File: config.mk
export PLATFORM = asap7
export DESIGN_NAME = trigger_sequencer
export DESIGN_NICKNAME = d
export VERILOG_FILES = /design/src/rtl/trigger_sequencer_pkg.sv /design/src/rtl/trigger_sequencer_down_counter.sv /design/src/rtl/trigger_sequencer.sv
export SDC_FILE = /design/constraint.sdc
export NUM_CORES = 1
export LEC_CHECK = 0
export BUFFER_PORTS_ARGS = -buffer_cell BUFx4_ASAP7_75t_R
export CELL_PAD_IN_SITES_DETAIL_PLACEMENT = 1
export CELL_PAD_IN_SITES_GLOBAL_PLACEMENT = 1
export CORE_ASPECT_RATIO = 1.25
export CORE_MARGIN = 3
export CORE_UTILIZATION = 43
export CORNER = WC
export DETAILED_ROUTE_END_ITERATION = 10
export GPL_ROUTABILITY_DRIVEN = 0
export HOLD_SLACK_MARGIN = 15.0
export PLACE_DENSITY_LB_ADDON = 0.1
export SYNTH_ARGS = -nofsm -noshare
export SYNTH_HDL_FRONTEND = slang
export SYNTH_SLANG_ARGS = --single-unit
File: constraint.sdc
# times in ps, capacitances in fF
create_clock -name clk -period 435 [get_ports clk]
set_clock_uncertainty 5 [all_clocks]
set_input_delay 0 -clock clk [delete_from_list [all_inputs] [get_ports clk]]
set_output_delay 0 -clock clk [all_outputs]
set_load 1 [all_outputs]
File: src/rtl/trigger_sequencer_pkg.sv
// Shared types and constants for the comparator trigger sequencer and its receiver.
package trigger_sequencer_pkg;

    localparam int unsigned CntW           = 16;
    // Shortest t_reset pulse the trigger receiver can reliably detect.
    localparam int unsigned MinResetCycles = 2;

    typedef enum logic [2:0] {
        StIdle     = 3'd0,
        StRstPulse = 3'd1,
        StSettle   = 3'd2,
        StArmed    = 3'd3,
        StCapture  = 3'd4,
        StDone     = 3'd5
    } seq_state_e;

endpackage

File: src/rtl/trigger_sequencer_down_counter.sv
// seq_down_counter: loadable down-counter that saturates at zero and flags it.
module seq_down_counter #(
    parameter int unsigned W = 16
) (
    input  logic         clk,
    input  logic         rst,
    input  logic         load,
    input  logic [W-1:0] load_val,
    input  logic         en,
    output logic         zero
);

    logic [W-1:0] cnt_q;

    always_ff @(posedge clk) begin
        if (rst) begin
            cnt_q <= '0;
        end else if (load) begin
            cnt_q <= load_val;
        end else if (en && (cnt_q != '0)) begin
            cnt_q <= cnt_q - W'(1);
        end
    end

    assign zero = (cnt_q == '0);

endmodule

File: src/rtl/trigger_sequencer.sv
// Acquisition sequencer on the initiator side of the comparator trigger interface.
// Optional forced trigger after an armed timeout: TRIGGER_SEQUENCER_AUTO_TRIGGER_EN.
module trigger_sequencer
    import trigger_sequencer_pkg::*;
#(
    parameter int unsigned RESET_CYCLES      = 4,
    parameter int unsigned SETTLE_CYCLES     = 8,
    parameter int unsigned POST_TRIG_SAMPLES = 1024,
    parameter int unsigned CNT_W             = CntW,
    parameter int unsigned AUTO_TIMEOUT      = 65535
) (
    input  logic clk,
    input  logic rst,
    input  logic arm_req,
    input  logic abort,
    input  logic triggered,
    output logic t_reset,
    output logic armed,
    output logic capture_active,
    output logic trig_seen,
    output logic capture_done,
    output logic busy,
    output logic auto_trig
);

    if (RESET_CYCLES < MinResetCycles || RESET_CYCLES >= 2 ** CNT_W) begin : g_bad_reset
        $error("RESET_CYCLES out of range");
    end
    if (SETTLE_CYCLES >= 2 ** CNT_W) begin : g_bad_settle
        $error("SETTLE_CYCLES out of range");
    end
    if (POST_TRIG_SAMPLES < 1 || POST_TRIG_SAMPLES >= 2 ** CNT_W) begin : g_bad_post
        $error("POST_TRIG_SAMPLES out of range");
    end
    if (AUTO_TIMEOUT < 1 || AUTO_TIMEOUT >= 2 ** CNT_W) begin : g_bad_timeout
        $error("AUTO_TIMEOUT out of range");
    end

    localparam logic [CNT_W-1:0] ResetLoad  = CNT_W'(RESET_CYCLES - 1);
    localparam logic [CNT_W-1:0] SettleLoad =
        (SETTLE_CYCLES == 0) ? '0 : CNT_W'(SETTLE_CYCLES - 1);
    localparam logic [CNT_W-1:0] PostLoad   = CNT_W'(POST_TRIG_SAMPLES - 1);

    seq_state_e       state_q, state_d;
    logic             cnt_load;
    logic [CNT_W-1:0] cnt_load_val;
    logic             cnt_zero;
    logic             trig_accept;
    logic             t_reset_q, armed_q, capture_active_q, trig_seen_q, capture_done_q, busy_q;

    seq_down_counter #(.W(CNT_W)) u_phase_cnt (
        .clk      (clk),
        .rst      (rst),
        .load     (cnt_load),
        .load_val (cnt_load_val),
        .en       (1'b1),
        .zero     (cnt_zero)
    );

`ifdef TRIGGER_SEQUENCER_AUTO_TRIGGER_EN
    logic timeout_zero;
    logic auto_fire;
    logic auto_trig_q;

    seq_down_counter #(.W(CNT_W)) u_timeout_cnt (
        .clk      (clk),
        .rst      (rst),
        .load     ((state_q != StArmed) && (state_d == StArmed)),
        .load_val (CNT_W'(AUTO_TIMEOUT - 1)),
        .en       (state_q == StArmed),
        .zero     (timeout_zero)
    );
`endif

    always_ff @(posedge clk) begin
        if (rst) begin
            state_q <= StIdle;
        end else begin
            state_q <= state_d;
        end
    end

    always_comb begin
        state_d      = state_q;
        cnt_load     = 1'b0;
        cnt_load_val = '0;
        trig_accept  = 1'b0;
`ifdef TRIGGER_SEQUENCER_AUTO_TRIGGER_EN
        auto_fire    = 1'b0;
`endif
        unique case (state_q)
            StIdle: begin
                if (arm_req) begin
                    state_d      = StRstPulse;
                    cnt_load     = 1'b1;
                    cnt_load_val = ResetLoad;
                end
            end
            StRstPulse: begin
                if (cnt_zero) begin
                    if (SETTLE_CYCLES == 0) begin
                        state_d = StArmed;
                    end else begin
                        state_d      = StSettle;
                        cnt_load     = 1'b1;
                        cnt_load_val = SettleLoad;
                    end
                end
            end
            StSettle: begin
                if (cnt_zero) begin
                    state_d = StArmed;
                end
            end
            StArmed: begin
                if (triggered) begin
                    state_d      = StCapture;
                    cnt_load     = 1'b1;
                    cnt_load_val = PostLoad;
                    trig_accept  = 1'b1;
                end
`ifdef TRIGGER_SEQUENCER_AUTO_TRIGGER_EN
                else if (timeout_zero) begin
                    state_d      = StCapture;
                    cnt_load     = 1'b1;
                    cnt_load_val = PostLoad;
                    trig_accept  = 1'b1;
                    auto_fire    = 1'b1;
                end
`endif
            end
            StCapture: begin
                if (cnt_zero) begin
                    state_d = StDone;
                end
            end
            StDone: begin
                state_d = StIdle;
            end
            default: begin
                state_d = StIdle;
            end
        endcase

        // Abort overrides any transition; in IDLE it also blocks a same-cycle arm.
        if (abort) begin
            state_d     = StIdle;
            cnt_load    = 1'b0;
            trig_accept = 1'b0;
`ifdef TRIGGER_SEQUENCER_AUTO_TRIGGER_EN
            auto_fire   = 1'b0;
`endif
        end
    end

    always_ff @(posedge clk) begin
        if (rst) begin
            t_reset_q        <= 1'b0;
            armed_q          <= 1'b0;
            capture_active_q <= 1'b0;
            trig_seen_q      <= 1'b0;
            capture_done_q   <= 1'b0;
            busy_q           <= 1'b0;
        end else begin
            t_reset_q        <= (state_d == StRstPulse);
            armed_q          <= (state_d == StArmed);
            capture_active_q <= (state_d == StCapture);
            trig_seen_q      <= trig_accept;
            capture_done_q   <= (state_d == StDone);
            busy_q           <= (state_d != StIdle);
        end
    end

`ifdef TRIGGER_SEQUENCER_AUTO_TRIGGER_EN
    always_ff @(posedge clk) begin
        if (rst) begin
            auto_trig_q <= 1'b0;
        end else if ((state_q == StIdle) && (state_d == StRstPulse)) begin
            auto_trig_q <= 1'b0;
        end else if (auto_fire) begin
            auto_trig_q <= 1'b1;
        end
    end

    assign auto_trig = auto_trig_q;
`else
    assign auto_trig = 1'b0;
`endif

    assign t_reset        = t_reset_q;
    assign armed          = armed_q;
    assign capture_active = capture_active_q;
    assign trig_seen      = trig_seen_q;
    assign capture_done   = capture_done_q;
    assign busy           = busy_q;

endmodule

Word level (Yosys, flattened, before mapping)
Index checks and enable logic that the tools add are counted.
- bits in registers: 25
- bits of input ports: 5
- logic and storage cells: 42
- $add $sub $neg: 1
- eq/ne operators: 8
- multiplexer cells: 18
- bitwise logic cells: 1
- reduce and logical (&&, ||, !) cells: 6
- operators by type and width (operator ; count):
    2-to-1 mux 16 bit ; 2
    case mux 10 bit (3 select lines) ; 1
    2-to-1 mux 3 bit ; 7
    zero test 16 bit ; 1
    nonzero test 16 bit ; 1
    subtractor 16 x 1 -> 16 bit, second input constant ; 1
    case mux 3 bit (5 select lines) ; 1
    2-to-1 mux 10 bit ; 1
    == test 3 x 2 -> 1 bit, second input constant ; 3
    == test 3 bit, second input constant ; 3
    == test 3 x 1 -> 1 bit, second input constant ; 2
    2-to-1 mux 1 bit ; 4
    zero test 3 bit ; 1
    case mux 1 bit (3 select lines) ; 1
    nonzero test 3 bit ; 1
    OR reduction 3 bit ; 1
    2-to-1 mux 2 bit ; 1
    nonzero test 2 bit ; 1
    NOT 1 bit ; 1

Logic depth before layout (Yosys ltp)
Gate-level depths: netlist of run 1.
- depth after elaboration: 5
- mapped depth: 7
- mapped depth without buffers: 5

Modules after synthesis
A second synthesis of run 1 with hierarchy kept.
- cells, all modules: 206
- area total of the unflattened synthesis: 24.567 um2
- by module, submodules not included (module ; instances ; cells each ; area an instance (um2) ; sequential area each (um2)):
    seq_down_counter ; 1 ; 145 ; 17.292 ; 4.666
    trigger_sequencer ; 1 ; 61 ; 7.275 ; 2.624

Least setup slack after synthesis of run 1
Ideal clock, no wire load.
- path kind: reg2reg
- start point: register u_phase_cnt.cnt_q[0]
- end point: register u_phase_cnt.cnt_q[12]
- arrival time: 396.5 ps
- slack: 5.1 ps
- stages on the path, launching flop included: 7
- path buffers: 1
- cell sequence: DFFHQNx1 AND5x2 AND4x1 BUFx6f AND5x2 AND3x1 OA21x2
- longest elaborated chain between the ends: 5
- elaborated cells between the ends (all ways): 9
- classes of those cells: 1 x add/sub; 5 x mux; 3 x reduce/logical
- RTL lines (item ; line ; source):
    start, declared ; trigger_sequencer_down_counter.sv:13 ; logic [W-1:0] cnt_q;
    start signal, assigned ; trigger_sequencer_down_counter.sv:19 ; cnt_q <= load_val;
    start signal, assigned ; trigger_sequencer_down_counter.sv:21 ; cnt_q <= cnt_q - W'(1);
    branches (longest 5 deep; another with subtractor 16 x 1 -> 16 bit) ; n/a ;
Parallel ways; which one is timed is not known. The select of a mux whose other input is x is not followed.
A chain may end at the register's enable or synchronous reset.

Final worst setup path of run 1
- start point: register u_phase_cnt.cnt_q[4]
- end point: register u_phase_cnt.cnt_q[12]
Same word-level chain as after synthesis.

==> run_results.csv, run 1 <==
group,metric,value,unit
global_routing,grt_first_pass_wirelength,612,µm
sta,maxSlewViolCount,0,
clock_network,cts_num_sinks,25,
synthesis,synthCells,139,
power,power.density,8910,nW/µm²
global_routing,grt_overflow,0,
detailed_routing,drc,0,
sta,fmaxAchievable,2.36,GHz
floorplanning,die_x,12.0,µm
synthesis,synth_nets,144,
global_routing,grt_pass1_vias,1369,
power,vdd_ir_drop_max,0.00158,V
worst_setup_path,worstPathRequired,487,ps
cells_and_area,finish.utilization,56.1,%
clock_network,htreeDepth,1,
run_status,status,"finished, final reports clean",
synthesis,synthMostInstantiatedCell,"DFFHQNx1",
synthesis,ys.flop_type,"DFFHQNx1",
sta,maxSlewHeadroom,68.8,%
placed_design,hpwl,285,µm
detailed_routing,drt-vias-per-instance,5.75,
clock_network,tritoncts,"built",
synthesis,async_reset_ff_share,0,%
cells_and_area,area_growth,22.0,%
worst_setup_path,cp-start-kind,"flop",
sta,min_period_over_period,97.6,%
clock_network,cts.path.max_buffers,2,
cells_and_area,drive_above_1_share,48.3,%
detailed_routing,drtIter0Drc,40,
synthesis,yosysTopAreaCellShare,38.0,%
sta,rsz0062_at_grt,"false",
sta,hold_viol_final,0,
sta,tightestPinTransition,99.8,ps
synthesis,ys_warn_count,1,
clock_network,clock_latency,76,ps
synthesis,yosys-top-cells-count,"25 x DFFHQNx1, 15 x INVx1, 15 x OA21x2",
power,cellLeakagePower,299,nW
worst_setup_path,critPathMaxFanout,8,
sta,hold_slack,25.3,ps
detailed_routing,wl_per_cell,1.61,µm
clock_network,clockRootBuffer,"BUFx2",
clock_network,post_cts.repair.setup_buffers,0,
floorplanning,die_h,13.5,µm
worst_setup_path,crit_arrival,477,ps
synthesis,yosysSeqAreaShare,38.0,%
detailed_routing,antenna_left,0,
synthesis,synth.area.top_cells,"DFFHQNx1 38%, OA21x2 8.0%, AND5x2 7.6%, AND2x2 5.0%, AND4x1 4.8%",
placed_design,portBuffers,10,
synthesis,syn_avg_cell_area,0.138,µm²
placed_design,placedCellCount,209,
sta,min_period,424,ps
global_routing,grt_max_degree,15,
worst_setup_path,worstSetupPathType,"reg2reg",
synthesis,synth_cell_types,24,
detailed_routing,first_pass_iters,2,
floorplanning,dieArea,161,µm²
detailed_routing,route.vias.total,1289,
synthesis,syn_area,19.2,µm²
floorplanning,initial_core_util,46.0,%
cells_and_area,diodes,0,
worst_setup_path,crit_path_end_kind,"flop",
global_routing,grt_use_total,2.81,%
floorplanning,core_area,41.7,µm²
clock_network,cts_buffers,3,
run,maxCapViolCount,0,
floorplanning,ioPinCount,12,
cells_and_area,final_nets,178,
synthesis,yosysTopAreaCell,"DFFHQNx1",
detailed_routing,wirelength,361,µm
sta,setup_violations,0,
cells_and_area,fin_cells,224,
worst_hold_path,hp-class,"in2reg",
power,p_total,0.000209,W
floorplanning,fp-row-count,26,
sta,tns,0,ps
synthesis,synth-seq-cells,25,
clock_network,clk_pin_slew,68,ps
==> cells by family (layout without fill, tap and decap cells) <==
kind of cell	after synthesis	in the layout	share of synthesized area, %
and+or+nand+nor	51	51	30.1
AOI/OAI and AO/OA	34	34	19.2
DFF	25	25	38.0
buffers and inverters	21	54	6.46
xor gates and xnor gates	7	7	6.00
other	1	1	0.228
==> critical path, stage by stage (launching register included) <==
cell and delay (ps):
DFFHQNx1 103, AND5x2 70, AND4x2 80, AND5x2 76
AND3x1 40, OA21x2 31
==> routing by layer <==
metal / share of wire, % / up-vias / routed length [µm] / GRT usage [%]
M5: 1.7 / 0 / 6 / 0.754
M3: 54 / 22 / 194 / 6.35
M6: 0 / 0 / 0 / 0
M1: - / 546 / - / -
M7: 0 / - / 0 / 0
M4: 5.8 / 9 / 21 / 1.27
M2: 38 / 712 / 138 / 5.07
==> final timing paths <==
kind	startpoint	to	slack [ps]	depth (start not counted)
max	u_phase_cnt.cnt_q[4]	u_phase_cnt.cnt_q[12]	11	5
min	arm_req	t_reset	25	4
max reg2reg	u_phase_cnt.cnt_q[4]	u_phase_cnt.cnt_q[12]	11	5
min reg2reg	u_phase_cnt.cnt_q[15]	u_phase_cnt.cnt_q[15]	102	2
==> power by group <==
part,switching [W],internal (W)
clock,0.0000165,0.0000132
combinational,0.0000440,0.0000561
sequential,0.00000792,0.0000707
total,0.0000683,0.000140
==> through the flow <==
stage | cell area, µm² | setup slack, ps
final | 23.4 | 10.5
after global routing | 23.4 | 4.65
after CTS | 23.4 | 12.0
after detailed placement | 22.2 | 2.09
after global placement | 22.2 | 12.4
after floorplan | 19.2 | 5.09
==> cells in the final DEF (no fill, tap or decap), drive strengths merged <==
cell type and n:
AND2 11, AND3 9, AND4 9, AND5 5, AO21 4, AOI21 6, BUF 39, DFFHQN 25
INV 15, NAND2 8, NAND3 1, NOR2 5, NOR3 1, OA21 15, OA211 6, OA22 1
OAI21 1, OAI22 1, OR3 1, OR4 1, TIELO 1, XNOR2 7
==> cell type report <==
cell class	count	area, µm²
Fill cell	303	18.3
Multi-Input combinational cell	92	10.6
Sequential cell	25	7.29
Timing Repair Buffer	35	2.84
Tap cell	52	1.52
Inverter	15	0.656
Clock buffer	4	0.423
Tie cell	1	0.0437
==> flip-flops by register name, indices dropped and copies added (netlist names) <==
name and count:
capture_active 1, trig_seen 1, u_phase_cnt.cnt_q 16, busy 1, armed 1, state_q 3, capture_done 1, t_reset 1
==> repair_timing <==
action | in CTS | in global routing
hold buffers | 11 | 0
setup endpoints to repair | 2 | 0
gates resized for setup | 1 | 0
endpoints found under the hold margin | 16 | 0
Power figures use the tool's default switching activity.
==> run 2: changes to the inputs <==
CORE_ASPECT_RATIO = 0.7   (was 1.25)
==> run 2 against run 1 <==
Flip-flop and latch count unchanged; power increased by 5.4%; sequential share of layout area increased by 0.14 points; via count increased by 1.4%; design area decreased by 0.44%; setup slack got worse by 2.1 ps; die area increased by 0.49%.
==> run_results.csv, run 2 (same netlist as run 1, synthesis figures left out) <==
group,metric,value,unit
detailed_routing,antenna_left,0,
cells_and_area,n_fill_cell,293,
clock_network,htreeDepth,1,
placed_design,hpwl,294,µm
worst_setup_path,critPathMaxFanout,8,
cells_and_area,drive_above_1_share,48.6,%
cells_and_area,area_growth,21.4,%
clock_network,cts_buffers,3,
floorplanning,die_x,14.0,µm
run_status,status,"finished, final reports clean",
worst_setup_path,max_stage_delay,97,ps
sta,min_period_over_period,98.1,%
power,seqPwrFrac,35.6,%
sta,hold_viol_final,0,
worst_setup_path,crit_start,"u_phase_cnt.cnt_q[3]",
detailed_routing,drc,0,
worst_hold_path,hp-class,"in2reg",
cells_and_area,layout_common_cells,"29 x BUFx2, 25 x DFFHQNx1, 15 x INVx1, 15 x OA21x2, 11 x AND2x2",
placed_design,place_ws,7.54,ps
global_routing,grt_pass1_vias,1254,
clock_network,cts.path.max_buffers,2,
cells_and_area,ff_latch_area,7.29,µm²
cells_and_area,top_register,"u_phase_cnt.cnt_q",
worst_setup_path,regToRegEndpoint,"u_phase_cnt.cnt_q[12]",
global_routing,grt_max_degree,16,
placed_design,portBuffers,10,
clock_network,clockRootBuffer,"BUFx2",
sta,rsz0062_at_grt,"false",
power,p_comb_share,46.1,%
worst_setup_path,crit_path_end_kind,"flop",
worst_setup_path,worstSetupPathType,"reg2reg",
floorplanning,die_h,11.6,µm
sta,tightestPinTransition,95.6,ps
power,pwr-share-clk,18.2,%
global_routing,globalRoutem4Util,1.44,%
cells_and_area,largest_registers,"u_phase_cnt.cnt_q x16, state_q x3",
worst_setup_path,reg2reg_depth,5,
worst_setup_path,worstPathRequired,487,ps
worst_setup_path,r2r_slack,8,ps
cells_and_area,final_nets,179,
global_routing,grt_use_total,2.77,%
worst_hold_path,holdPathEnd,"state_q[0]",
floorplanning,dieArea,162,µm²
floorplanning,fp-row-count,19,
cells_and_area,diodes,0,
global_routing,busiest_layer,"M2",
worst_hold_path,hold_path_startpoint,"abort",
run,maxCapViolCount,0,
global_routing,use_m2,6.55,%
sta,setup_slack,8.38,ps
detailed_routing,wirelength,363,µm
floorplanning,core_area,40.7,µm²
cells_and_area,largest_register_ffs,16,
floorplanning,ioPinCount,12,
worst_hold_path,holdPathStages,5,
worst_setup_path,path_cells,"AND5x2 -> AND4x2 -> AND5x2 -> AND3x1 -> OA21x2",
global_routing,grt_first_pass_wirelength,592,µm
worst_setup_path,cp-start-kind,"flop",
sta,setup_violations,0,
power,swShare,31.2,%
detailed_routing,drtIter0Drc,55,
detailed_routing,route.vias.total,1307,
clock_network,tritoncts,"built",
power,power.internal,0.000151,W
clock_network,cts_num_sinks,25,
floorplanning,initial_core_util,47.1,%
power,cellLeakagePower,306,nW
worst_setup_path,rr_startpoint,"u_phase_cnt.cnt_q[3]",
detailed_routing,wl_per_cell,1.72,µm
power,vdd_ir_drop_max,0.00333,V
sta,maxSlewHeadroom,70.1,%
worst_setup_path,critPathSlowestCell,"DFFHQNx1",
sta,fmaxAchievable,2.34,GHz
power,power.net_switching,0.0000687,W
global_routing,grt_overflow,0,
global_routing,use_m3,4.95,%
clock_network,clk_pin_slew,69,ps
detailed_routing,first_pass_iters,2,
sta,maxSlewViolCount,0,
detailed_routing,drt-vias-per-instance,6.19,
worst_setup_path,cp_top_family,"simple AND/OR/NAND/NOR gates",
worst_setup_path,cp_common_cell,"AND5x2",
clock_network,clock_latency,76,ps
sta,min_period,427,ps
sta,tns,0,ps
worst_setup_path,worst-path-buf-inv,0,
worst_setup_path,crit_arrival,479,ps
cells_and_area,multi_input_area,10.6,µm²
cells_and_area,final_common_cell,"BUFx2",
power,power.density,9440,nW/µm²
[run 2: cell count changes in the layout (fill, tap and decap cells not counted)]
cell / delta
BUFx10: -1
BUFx24: +1
BUFx2: +1
[run 2: per-layer routing]
layer  wire length (µm)  vias up
M3                  159       47
M6                    0        0
M1                    -      547
M7                    0        -
M4                   22        6
M2                  172      707
M5                    8        0
[run 2: layout make-up]
| cell class | instances | share of cell area, % |
|---|---|---|
| Timing Repair Buffer | 36 | 12.5 |
| Tie cell | 1 | 0.188 |
| Multi-Input combinational cell | 92 | 45.6 |
| Inverter | 15 | 2.82 |
| Sequential cell | 25 | 31.3 |
| Tap cell | 38 | 4.76 |
| Clock buffer | 4 | 2.82 |
[run 2: stage by stage]
| step | instance area [µm²] | std cells | hold slack, ps | power [W] | utilization, % |
|---|---|---|---|---|---|
| after detailed placement | 21.8 | 196 | 31.8 | 0.000179 | 53.6 |
| after CTS | 23.3 | 211 | 21.7 | 0.000221 | 57.2 |
| final | 23.3 | 211 | 24.3 | 0.000220 | 57.2 |
| after floorplan | 19.2 | 139 | 25.7 | 0.000165 | - |
| after global placement | 21.8 | 196 | 30.5 | 0.000178 | 53.6 |
| after global routing | 23.3 | 211 | 21.9 | 0.000227 | 57.2 |
[run 2: repair_timing]
action	4_1_cts	5_1_grt
hold endpoints to repair	16	0
pin swaps	0	2
setup endpoints to repair	2	4
setup buffers	1	1
cloned	0	0
hold buffers	10	0
gates resized for setup	0	1
[run 2: power by group through the flow]
| stage | logic (W) | clock network, W | registers (W) |
|---|---|---|---|
| 2_1_floorplan | 0.0000806 | 0 | 0.0000845 |
| 3_3_place_gp | 0.0000972 | 0 | 0.0000806 |
| 3_5_place_dp | 0.0000983 | 0 | 0.0000810 |
| 4_1_cts | 0.000101 | 0.0000409 | 0.0000786 |
| 5_1_grt | 0.000106 | 0.0000423 | 0.0000791 |
| 6_report | 0.000101 | 0.0000401 | 0.0000783 |
[run 2: worst max path at each step]
stage,slack (ps),depth (start not counted),end
4_1_cts,3,6,armed
5_1_grt,2,5,u_phase_cnt.cnt_q[12]
6_report,8,5,u_phase_cnt.cnt_q[12]
3_3_place_gp,15,6,armed
2_1_floorplan,5,6,u_phase_cnt.cnt_q[12]
3_5_place_dp,8,6,armed
[run 2: tightest hold or removal path, stage by stage]
cell    delay, ps
BUFx2          19
BUFx4          31
BUFx2          26
NOR2x1         27
OA21x2         34
==> run 3: changes to the inputs <==
REMOVE_ABC_BUFFERS = 1   (was default)
==> run 3 against run 2 <==
Combinational power is essentially flat; power grew 0.64%; wire length fell by 1.4%; utilization is 0.18 points higher; highest routed layer unchanged; critical endpoint unchanged; hold slack gained 0.74 ps; setup slack better by 5.6 ps; clock power about the same; cell count rose by 0.47%; non-clock buffer count rose by 1; via count fell by 0.23%; count of clock-buffer cells in the layout unchanged.
==> run_results.csv, run 3 (same netlist as run 1, synthesis figures left out) <==
group,metric,value,unit
sta,maxSlewHeadroom,69.6,%
global_routing,grt_max_degree,16,
worst_setup_path,worstSetupPathType,"reg2reg",
cells_and_area,final_nets,180,
floorplanning,die_x,14.0,µm
cells_and_area,diodes,0,
cells_and_area,largest_registers,"u_phase_cnt.cnt_q x16, state_q x3",
floorplanning,core_area,40.7,µm²
clock_network,htreeDepth,1,
detailed_routing,wirelength,358,µm
worst_setup_path,crit_arrival,473,ps
global_routing,grt_pass1_vias,1261,
placed_design,portBuffers,10,
clock_network,cts_num_sinks,25,
clock_network,tritoncts,"built",
detailed_routing,drt-vias-per-instance,6.15,
floorplanning,die_h,11.6,µm
worst_setup_path,rr_startpoint,"u_phase_cnt.cnt_q[4]",
power,power.net_switching,0.0000693,W
detailed_routing,drtIter0Drc,30,
worst_setup_path,worstPathRequired,487,ps
cells_and_area,final_common_cell,"BUFx2",
cells_and_area,finish.utilization,57.4,%
power,p_comb_share,46.4,%
floorplanning,initial_core_util,47.1,%
cells_and_area,top_register,"u_phase_cnt.cnt_q",
cells_and_area,fin_cells,212,
global_routing,grt_first_pass_wirelength,587,µm
sta,maxSlewViolCount,0,
sta,setup_slack,14.0,ps
cells_and_area,area_growth,21.8,%
placed_design,placed_cell_area,21.8,µm²
power,seqPwrFrac,35.3,%
worst_setup_path,critPathMaxFanout,8,
sta,tightestPinTransition,97.1,ps
cells_and_area,n_fill_cell,287,
run,maxCapViolCount,0,
power,cellLeakagePower,306,nW
power,power.density,9470,nW/µm²
clock_network,clock_latency,76,ps
sta,fmaxAchievable,2.38,GHz
detailed_routing,route.vias.total,1304,
power,vdd_ir_drop_max,0.00283,V
worst_hold_path,hold_path_startpoint,"arm_req",
cells_and_area,drive_above_1_share,48.9,%
floorplanning,ioPinCount,12,
floorplanning,dieArea,162,µm²
power,power.internal,0.000152,W
sta,rsz0062_at_grt,"false",
worst_hold_path,hp-class,"in2reg",
global_routing,grt_use_total,2.74,%
worst_setup_path,crit_path_end_kind,"flop",
detailed_routing,antenna_left,0,
clock_network,cts.path.max_buffers,2,
global_routing,grt_overflow,0,
cells_and_area,fin_area,23.4,µm²
power,pwr-share-clk,18.3,%
run_status,status,"finished, final reports clean",
clock_network,clk_pin_slew,68,ps
detailed_routing,drc,0,
placed_design,place_ws,4.01,ps
clock_network,cts_buffers,3,
sta,hold_viol_final,0,
power,swShare,31.3,%
placed_design,hpwl,279,µm
floorplanning,fp-row-count,19,
detailed_routing,first_pass_iters,2,
worst_setup_path,cp-start-kind,"flop",
worst_setup_path,r2r_slack,14,ps
sta,setup_violations,0,
placed_design,placedCellCount,196,
cells_and_area,largest_register_ffs,16,
detailed_routing,wl_per_cell,1.69,µm
cells_and_area,layout_common_cells,"30 x BUFx2, 25 x DFFHQNx1, 15 x INVx1, 15 x OA21x2, 11 x AND2x2",
clock_network,clockRootBuffer,"BUFx2",
worst_setup_path,crit_start,"u_phase_cnt.cnt_q[4]",
sta,min_period_over_period,96.8,%
sta,min_period,421,ps
run 3: cell types whose count changed in the layout (fill, tap and decap cells not counted):
| cell | change |
|---|---|
| BUFx2 | +1 |
run 3: path summary, 6_finish.rpt:
kind | end | depth (start not counted)
hold / removal | t_reset | 4
setup / recovery | u_phase_cnt.cnt_q[12] | 5
hold reg to reg | u_phase_cnt.cnt_q[15] | 2
setup reg to reg | u_phase_cnt.cnt_q[12] | 5
run 3: worst max-delay path: stages, from the launching register on:
cell      delay (ps)
DFFHQNx1          99
AND5x2            69
AND4x2            80
AND5x2            77
AND3x1            40
OA21x2            31
run 3: metal layers:
metal / GRT usage (%) / wire, µm / vias up
M7: 0 / 0 / -
M6: 0 / 0 / 0
M5: 0.817 / 13 / 0
M4: 1.22 / 30 / 11
M3: 4.80 / 152 / 55
M2: 6.54 / 162 / 690
M1: - / - / 548
run 3: repair_timing:
action | 4_1_cts | 5_1_grt
endpoints found under the hold margin | 16 | 0
setup buffers | 0 | 1
endpoints found under the setup margin | 3 | 1
hold buffers | 11 | 0
resized for setup | 1 | 0
run 3: power groups by stage:
stage	clock [W]	sequential, W	combinational, W
after floorplan	0	0.0000845	0.0000771
after global placement	0	0.0000806	0.0000971
after detailed placement	0	0.0000807	0.0000984
after CTS	0.0000411	0.0000784	0.000102
after global routing	0.0000424	0.0000788	0.000107
final	0.0000404	0.0000781	0.000103
run 3: cell type report:
type / count / area (µm²) / area share (%)
Clock buffer: 4 / 0.656 / 2.81
Inverter: 15 / 0.656 / 2.81
Multi-Input combinational cell: 92 / 10.6 / 45.5
Sequential cell: 25 / 7.29 / 31.2
Tap cell: 38 / 1.11 / 4.74
Tie cell: 1 / 0.0437 / 0.187
Timing Repair Buffer: 37 / 2.99 / 12.8
run 3: per-stage QoR:
stage	total power [W]	hold WS (ps)	setup TNS, ps
2_1_floorplan	0.000162	-13.7	-21.5
3_3_place_gp	0.000178	30.7	0
3_5_place_dp	0.000179	30.4	0
4_1_cts	0.000221	21.4	0
5_1_grt	0.000228	19.0	0
6_report	0.000221	25.1	0
